==> src/rtl/usb_rx_pkg.sv <==
// Shared USB receive definitions: FSM state encoding, field widths and the PID check.
package usb_rx_pkg;

   localparam int unsigned PID_BITS  = 8;
   localparam int unsigned STUFF_RUN = 6;
   localparam int unsigned ONES_W    = 3;
   localparam int unsigned PID_CNT_W = 3;
   localparam int unsigned LEN_W     = 11;

   typedef logic [1:0] state_t;

   localparam state_t ST_IDLE = 2'd0;
   localparam state_t ST_PID  = 2'd1;
   localparam state_t ST_DATA = 2'd2;
   localparam state_t ST_ERR  = 2'd3;

   // Upper nibble must be the one's complement of the lower nibble.
   function automatic logic pid_ok(input logic [PID_BITS-1:0] p);
      return p[7:4] == ~p[3:0];
   endfunction

endpackage

==> src/rtl/bit_unstuff_core.sv <==
// Raw-bit ones counter with stuffed-bit detection; flags are combinational on the current bit.
module bit_unstuff_core
   import usb_rx_pkg::*;
#(
   parameter int unsigned SYNC_ONES = 1
)
(
   input  logic clock,
   input  logic reset_n,
   input  logic line_bit,
   input  logic bit_en,
   input  logic preload,
   input  logic clear,
   output logic drop_c,
   output logic viol_c
);

   logic [ONES_W-1:0] ones_cnt;
   logic [ONES_W-1:0] ones_cur_c;

   // A packet start replaces the running count with the SYNC tail before this bit is judged.
   always_comb begin
      ones_cur_c = preload ? ONES_W'(SYNC_ONES) : ones_cnt;
      drop_c     = bit_en && (ones_cur_c == ONES_W'(STUFF_RUN));
      viol_c     = drop_c && line_bit;
   end

   always_ff @(posedge clock or negedge reset_n) begin
      if (!reset_n) begin
         ones_cnt <= '0;
      end else if (clear) begin
         ones_cnt <= '0;
      end else if (bit_en) begin
         ones_cnt <= (drop_c || !line_bit) ? '0 : ones_cur_c + ONES_W'(1);
      end else if (preload) begin
         ones_cnt <= ones_cur_c;
      end
   end

endmodule

==> src/rtl/bit_unstuff_rx.sv <==
// USB receive bit unstuffer: PID capture/check, payload streaming and length check.
// Define USB_RX_STUFF_ERR_EN to turn stuffed-one violations into an ERR state and stuff_err.
module bit_unstuff_rx
   import usb_rx_pkg::*;
#(
   parameter int unsigned SYNC_ONES = 1
)
(
   input  logic                clock,
   input  logic                reset_n,
   input  logic                rx_bit,
   input  logic                rx_valid,
   input  logic                rx_sop,
   input  logic                rx_eop,
   output logic                out_bit,
   output logic                bs_sending,
   output logic [PID_BITS-1:0] pid,
   output logic                pid_valid,
   output logic                pid_err,
   output logic                stuff_err,
   output logic                len_err,
   output logic                pkt_done
);

`ifdef USB_RX_STUFF_ERR_EN
   localparam logic STUFF_ERR_EN = 1'b1;
`else
   localparam logic STUFF_ERR_EN = 1'b0;
`endif

   state_t               state, state_n;
   logic [PID_CNT_W-1:0] pid_cnt, pid_cnt_n;
   logic [LEN_W-1:0]     len_cnt, len_cnt_n;
   logic [PID_BITS-1:0]  pid_n, pid_shift_c;
   logic                 out_bit_n, bs_sending_n, pid_valid_n, pid_err_n;
   logic                 stuff_err_n, len_err_n, pkt_done_n;
   logic                 sop_go_c, bit_en_c, drop_c, viol_c;

   // End of packet outranks a coincident start and any coincident bit.
   assign sop_go_c = rx_sop && !rx_eop;
   assign bit_en_c = rx_valid && !rx_eop && (sop_go_c || (state != ST_IDLE));

   bit_unstuff_core #(
      .SYNC_ONES (SYNC_ONES)
   ) u_core (
      .clock    (clock),
      .reset_n  (reset_n),
      .line_bit (rx_bit),
      .bit_en   (bit_en_c),
      .preload  (sop_go_c),
      .clear    (rx_eop),
      .drop_c   (drop_c),
      .viol_c   (viol_c)
   );

   always_comb begin
      state_n      = state;
      pid_cnt_n    = pid_cnt;
      len_cnt_n    = len_cnt;
      pid_n        = pid;
      out_bit_n    = out_bit;
      bs_sending_n = 1'b0;
      pid_valid_n  = 1'b0;
      pid_err_n    = 1'b0;
      stuff_err_n  = stuff_err;
      len_err_n    = 1'b0;
      pkt_done_n   = 1'b0;
      pid_shift_c  = {rx_bit, pid[PID_BITS-1:1]};

      if (rx_eop) begin
         state_n   = ST_IDLE;
         pid_cnt_n = '0;
         len_cnt_n = '0;
         if (state != ST_IDLE) begin
            pkt_done_n = 1'b1;
            len_err_n  = (len_cnt[2:0] != 3'd0);
         end
      end else if (rx_sop) begin
         // Start (or restart after an abort) of PID capture; the sop bit is the first PID bit.
         state_n     = ST_PID;
         pid_cnt_n   = '0;
         len_cnt_n   = '0;
         stuff_err_n = 1'b0;
         if (bit_en_c && !drop_c) begin
            pid_n     = pid_shift_c;
            pid_cnt_n = PID_CNT_W'(1);
         end
      end else if (bit_en_c) begin
         case (state)
            ST_PID: begin
               if (STUFF_ERR_EN && viol_c) begin
                  state_n     = ST_ERR;
                  stuff_err_n = 1'b1;
               end else if (!drop_c) begin
                  pid_n     = pid_shift_c;
                  pid_cnt_n = pid_cnt + PID_CNT_W'(1);
                  if (pid_cnt == PID_CNT_W'(PID_BITS - 1)) begin
                     state_n     = ST_DATA;
                     pid_valid_n = pid_ok(pid_shift_c);
                     pid_err_n   = !pid_ok(pid_shift_c);
                  end
               end
            end
            ST_DATA: begin
               if (STUFF_ERR_EN && viol_c) begin
                  state_n     = ST_ERR;
                  stuff_err_n = 1'b1;
               end else if (!drop_c) begin
                  out_bit_n    = rx_bit;
                  bs_sending_n = 1'b1;
                  if (len_cnt != '1) begin
                     len_cnt_n = len_cnt + LEN_W'(1);
                  end
               end
            end
            default: ;
         endcase
      end
   end

   always_ff @(posedge clock or negedge reset_n) begin
      if (!reset_n) begin
         state      <= ST_IDLE;
         pid_cnt    <= '0;
         len_cnt    <= '0;
         pid        <= '0;
         out_bit    <= 1'b0;
         bs_sending <= 1'b0;
         pid_valid  <= 1'b0;
         pid_err    <= 1'b0;
         stuff_err  <= 1'b0;
         len_err    <= 1'b0;
         pkt_done   <= 1'b0;
      end else begin
         state      <= state_n;
         pid_cnt    <= pid_cnt_n;
         len_cnt    <= len_cnt_n;
         pid        <= pid_n;
         out_bit    <= out_bit_n;
         bs_sending <= bs_sending_n;
         pid_valid  <= pid_valid_n;
         pid_err    <= pid_err_n;
         stuff_err  <= stuff_err_n;
         len_err    <= len_err_n;
         pkt_done   <= pkt_done_n;
      end
   end

endmodule

==> config.mk <==
export PLATFORM = ihp-sg13g2
export DESIGN_NAME = bit_unstuff_rx
export DESIGN_NICKNAME = d
export VERILOG_FILES = /design/src/rtl/usb_rx_pkg.sv /design/src/rtl/bit_unstuff_core.sv /design/src/rtl/bit_unstuff_rx.sv
export SDC_FILE = /design/constraint.sdc
export NUM_CORES = 1
export LEC_CHECK = 0
export BUFFER_PORTS_ARGS = -buffer_cell sg13g2_buf_2
export CAP_MARGIN = 20
export CORE_AREA = 18 18 99 102
export DETAILED_ROUTE_END_ITERATION = 16
export DIE_AREA = 0 0 117 120
export GPL_TIMING_DRIVEN = 0
export PLACE_DENSITY = 0.79
export SLEW_MARGIN = 20
export SYNTH_ARGS = -nofsm -noshare
export SYNTH_HDL_FRONTEND = slang
export SYNTH_SLANG_ARGS = --single-unit
==> constraint.sdc <==
create_clock -name clock -period 2.7 [get_ports clock]
set_input_delay 0.54 -clock clock [delete_from_list [all_inputs] [get_ports clock]]
set_output_delay 0.54 -clock clock [all_outputs]
set_load 0.01 [all_outputs]
* Yosys cells after proc, flatten, opt, wreduce, memory -nomap -nowiden
Cells that the tools add are included.
** Word-level totals
- Bits in registers :: 33
- Input bits :: 6
** Operators by class
- Add/sub/neg operators :: 3
- Eq/ne operators :: 9
- Multiplexer cells :: 49
- Bitwise gates (word level) :: 4
- Reductions and logical operators :: 26
** Operators by type and width (number)
- 2-to-1 mux 11 bit :: 6
- 2-to-1 mux 8 bit :: 5
- 2-to-1 mux 3 bit :: 10
- 2-to-1 mux 1 bit :: 22
- nonzero test 3 bit :: 7
- 2-to-1 mux 2 bit :: 6
- adder 11 x 1 -> 11 bit, second input constant :: 1
- != test 11 bit, second input constant :: 1
- AND reduction 5 bit :: 2
- AND reduction 4 bit :: 2
- adder 3 x 1 -> 3 bit, second input constant :: 2
- == test 3 bit, second input constant :: 2
- nonzero test 2 bit :: 3
- logical AND 1 bit :: 5
- == test 4 bit :: 1
- zero test 1 bit :: 4
- inverter 4 bit :: 1
- != test 3 bit, second input constant :: 1
- inverter 1 bit :: 3
- AND reduction 3 bit :: 1
- == test 2 x 1 -> 1 bit, second input constant :: 1
- == test 2 bit, second input constant :: 1
- logical OR 1 bit :: 2
- != test 2 x 1 -> 1 bit, second input constant :: 1
- != test 2 bit, second input constant :: 1

* Logic depth before layout (Yosys ltp)
- Depth after elaboration :: 10
- Gate-level depth with buffers :: 6

* By module
Synthesis repeated with hierarchy kept, for this count alone.
** Second synthesis, totals
- Cell total of the unflattened synthesis :: 174
- Area total of the unflattened synthesis :: 3077.2 um2
** By module, submodules not included
- bit_unstuff_rx :: times used 1, cells an instance 149, area each 2727.0 um2, sequential area each 1469.7 um2
- bit_unstuff_core :: times used 1, cells an instance 25, area each 350.2 um2, sequential area each 147.0 um2

* Least setup slack after synthesis
Ideal clock, no wire load.
- Kind :: input to register
- From :: in rx_sop
- To :: reg len_cnt[6]
- Library setup time :: 122 ps
- Data arrival time :: 1161 ps
- Required time :: 2578 ps
- Setup slack :: 1417 ps
- Stages on the path :: 5
- Buffers on the path :: 1
- Cells stage by stage :: or2_1 > buf_2 > nand2_1 > a221oi_1 > mux2_1
** On the way
- Word-level cells in the longest chain between the ends :: 6
- Elaborated cells on any way between the ends :: 13
- Those cells by class :: eq/ne: 2; mux: 3; reduce/logical: 8
** Ends and longest elaborated chain
- start: declaration :: line bit_unstuff_rx.sv:13 : input logic rx_sop,
- logical AND 1 bit :: line bit_unstuff_rx.sv:40 : assign sop_go_c = rx_sop && !rx_eop;
- 2-to-1 mux 3 bit or logical OR 1 bit (tied branches) :: line bit_unstuff_core.sv:23, bit_unstuff_rx.sv:41
- == test 3 bit or logical AND 1 bit (tied branches) :: line bit_unstuff_core.sv:24, bit_unstuff_rx.sv:41
- logical AND 1 bit :: line bit_unstuff_core.sv:24 : drop_c = bit_en && (ones_cur_c == ONES_W'(STUFF_RUN));
- != test 3 bit (no source line)
- AND reduction 4 bit (no source line)
- end signal: assignment :: line bit_unstuff_rx.sv:137 : len_cnt <= len_cnt_n;
- end: declaration :: line bit_unstuff_rx.sv:33 : logic [LEN_W-1:0] len_cnt, len_cnt_n;
Parallel ways exist; a longest one is shown, timed or not.
A chain may end at the register's enable or synchronous reset.

* Worst setup path in the final report
- From :: in rx_eop
- To :: reg pid_valid
** On the way
- Word-level cells in the longest chain between the ends :: 10
- Elaborated cells on any way between the ends :: 13
- Those cells by class :: eq/ne: 1; mux: 6; reduce/logical: 6
** Ends and longest elaborated chain
- start: declaration :: line bit_unstuff_rx.sv:14 : input logic rx_eop,
- zero test 1 bit :: line bit_unstuff_rx.sv:40, bit_unstuff_rx.sv:41
- logical AND 1 bit :: line bit_unstuff_rx.sv:40
- 2-to-1 mux 3 bit or logical OR 1 bit (tied branches) :: line bit_unstuff_core.sv:23, bit_unstuff_rx.sv:41
- == test 3 bit or logical AND 1 bit (tied branches) :: line bit_unstuff_core.sv:24, bit_unstuff_rx.sv:41
- logical AND 1 bit :: line bit_unstuff_core.sv:24
- 2-to-1 mux 1 bit :: line bit_unstuff_rx.sv:94 : end else if (!drop_c) begin
- 2-to-1 mux 1 bit :: line bit_unstuff_rx.sv:89 : case (state)
- 2-to-1 mux 1 bit :: line bit_unstuff_rx.sv:88 : end else if (bit_en_c) begin
- 2-to-1 mux 1 bit :: line bit_unstuff_rx.sv:78 : end else if (rx_sop) begin
- 2-to-1 mux 1 bit * :: line bit_unstuff_rx.sv:70 : if (rx_eop) begin
- net pid_valid_n :: line bit_unstuff_rx.sv:35 : logic out_bit_n, bs_sending_n, pid_valid_n, pid_err_n;
- end signal: assignment :: line bit_unstuff_rx.sv:141 : pid_valid <= pid_valid_n;
- end: declaration :: line bit_unstuff_rx.sv:18 : output logic pid_valid,
The timed path passes the listed nets; every way through them passes the cells marked *.

==> metrics.txt <==
outcome=finished clean; first-pass GRT wire length=8.78 mm; number of global-route vias before repair=1,438; top-area cell type share of the netlist area=roughly half; Worst EP required=2.81 ns; Starting DRT DRC Count=75; DRC viols=0; synthesized flop and latch total=33; largest cells by area after synthesis=dfrbpq_1, mux2_1, and2_1; Post-Syn Instances=178; RSZ-0062 raised after global routing=no; share of cells above drive strength 1=17.6%; Clock Tree Buf Depth=2; worst skew pair latency=0.23 ns; root buf cell=buf_4; initial antenna violation count=0; Rows=21; nets=228; syn_area_per_cell=about 18 µm²; CP Data Arrival Time=1.51 ns; Final Util=56.8%; final cell count without fillers=227; Synth Warn #=1; Sequential Power Share=around 66%; Final Hold Fails=0; CP max stage cell=buf_1; Tapcells=0; sequential fraction of the synthesis area=50.7%; Yosys top cell by area=dfrbpq_1; Max Cap Violations=0; Layout Area Growth over Synthesis=13.9%; CP cell instances=buf_2 > buf_2 > buf_1 > nor2_2 > buf_1 > nand4_1 > nor2_1 > and2_1; max-slew violation count=0; top-count cell post-synth=dfrbpq_1; largest net degree at the start of global routing=9; Top Ports=21; Vias/cell=6.15; routed wire length=5.41 mm; CTS Buf Count=9; Core Area=6400 µm²; Setup Skew=roughly 0.0056 ns; synth cell count leaders=dfrbpq_1, mux2_1, and2_1, nor2_1, inv_1; clock sinks=33; CP max stage delay=roughly 0.20 ns; synthesized net count=184; max-fanout violation count=0; CTS tree=done; Switch Pwr=0.000218 W; IO buf count=19; Final Cycle Share=52.0%; Clk network pwr share=21.8%; Post-CTS Setup Inserts=0; switching share of total power=18.8%; Die ar.=14,000 µm²; All-Layer GR Usage=5.73%; Fmax=712 MHz; cell family with most CP delay=buffers and inverters; Peak VDD IR=around 0.0016 V; Fill cells=355; Hold WC Path Type=reg -> reg; Initial Utilization=49.9%; Die Y=120 µm; Max-slew headroom=90.2%; wire per inst=about 24 µm; Vias=1,397; htree depth=3; Hold-fix buffers, CTS=0; Mapped Area=3190 µm²; Post-CTS Resized=0; Bufs and invs on worst path=4; routability congestion estimate=around 0.48; CP Class=in -> reg; Overflow after GRT=0; setup TNS=0 ns; Clock transition at path regs=0.04 ns; Post-DRT Antenna Nets=0; Die X=117 µm; PD cells=319 nW/µm²; post-synth cell types=31; CP endpoint kind=flip-flop; crit path launch type=input port; Least-Margin Pin Slew=roughly 0.25 ns; diode count=0; detailed placement HPWL=3.92 mm; Min Clock Period, post-route=1.40 ns; number of detailed-route iterations in the first pass=4; Comb pwr share=between 10% and 20%; leakage=190 nW; Critical Path Fanout Max=8; Setup Viol. Count Final=0; Inst Count DP=between 200 and 250; cell-internal power=about 0.00094 W; Main synth FF type=dfrbpq_1
[power by group through the flow]
stage          sequential [W]  combinational, W  clock, W
6_report             0.000769          0.000138  0.000252
5_1_grt              0.000777          0.000150  0.000278
4_1_cts              0.000771          0.000142  0.000258
3_5_place_dp         0.000778          0.000141         0
3_3_place_gp         0.000776          0.000134         0
2_1_floorplan        0.000781         0.0000672         0
[worst reg2reg max path: stages, from the launching register on]
cell and delay (ns):
dfrbpq_1 0.24, nor2b_2 0.18, nand3_1 0.11, buf_4 0.09
buf_1 0.14, a221oi_1 0.19, mux2_1 0.20
[cells by family (layout without fill, tap and decap cells)]
logic type / count (synthesis) / after routing / share of synthesized area (%)
compound gates: 26 / 26 / 8.81
flops: 33 / 33 / 50.7
simple gates: 77 / 77 / 23.9
buf+inv: 21 / 70 / 5.69
other cells: 1 / 1 / 0.227
xor+xnor: 6 / 6 / 2.73
mux: 14 / 14 / 7.96
[path summary, 6_finish.rpt]
path / start / endpoint / slack [ns] / cells past startpoint
min in group asynchronous: reset_n / u_core.ones_cnt[1] / 0.68 / 2
max: rx_eop / pid_valid / 1.30 / 8
min reg2reg: len_cnt[10] / len_cnt[10] / 0.30 / 2
max in group asynchronous: reset_n / pid[5] / 1.57 / 4
min: len_cnt[10] / len_cnt[10] / 0.30 / 2
max reg2reg: state[1] / len_cnt[7] / 1.44 / 6
[registers in the layout (all words and copies together) (netlist names)]
signal           cells
pid_err              1
pid                  8
len_err              1
pid_valid            1
state                2
len_cnt             11
u_core.ones_cnt      3
out_bit              1
pid_cnt              3
bs_sending           1
pkt_done             1
[final cells by class]
type	instances	area, µm²	share of cell area, %
plain buffers	11	127	3.49
clock buffers	9	131	3.59
clock inverters	7	38.1	1.05
inverters	10	54.4	1.50
multi-input cells	123	1390	38.1
flip-flops and latches	33	1620	44.5
tie cells	1	7.26	0.200
repair buffers	33	274	7.54
[per-stage QoR]
step	cell area, µm²	total power [W]	hold WS, ns	worst slack [ns]
6_report	3630	0.00116	0.301	1.30
5_1_grt	3630	0.00121	0.338	1.20
4_1_cts	3630	0.00117	0.306	1.30
3_5_place_dp	3470	0.000919	0.294	1.07
3_3_place_gp	3360	0.000910	0.295	1.23
2_1_floorplan	3190	0.000848	0.274	1.42
[routing by layer]
layer | track usage [%] | wire length, µm
Metal3 | 8.85 | 2370
Metal2 | 15.0 | 2960
Metal5 | 0 | 0
Metal4 | 0 | 87
[cells in the final DEF (no fill, tap or decap)]
master and n:
dfrbpq_1 33, or4_1 2, a21o_1 2, buf_2 21
o21ai_1 9, nand3_1 6, nand3b_1 2, nand2_1 6
nand2b_1 1, and3_1 3, nor2_1 12, a21oi_2 1
nor2b_1 6, mux2_1 14, or3_1 2, nor2_2 1
or2_1 1, inv_1 17, buf_4 15, nor4_1 3
buf_1 17, nor3_1 5, and4_1 7, nand4_1 5
xor2_1 1, xnor2_1 5, tielo 1, a221oi_1 6
a21oi_1 8, and2_1 13, nor2b_2 2
No activity file was read; power rests on OpenSTA's default activity.
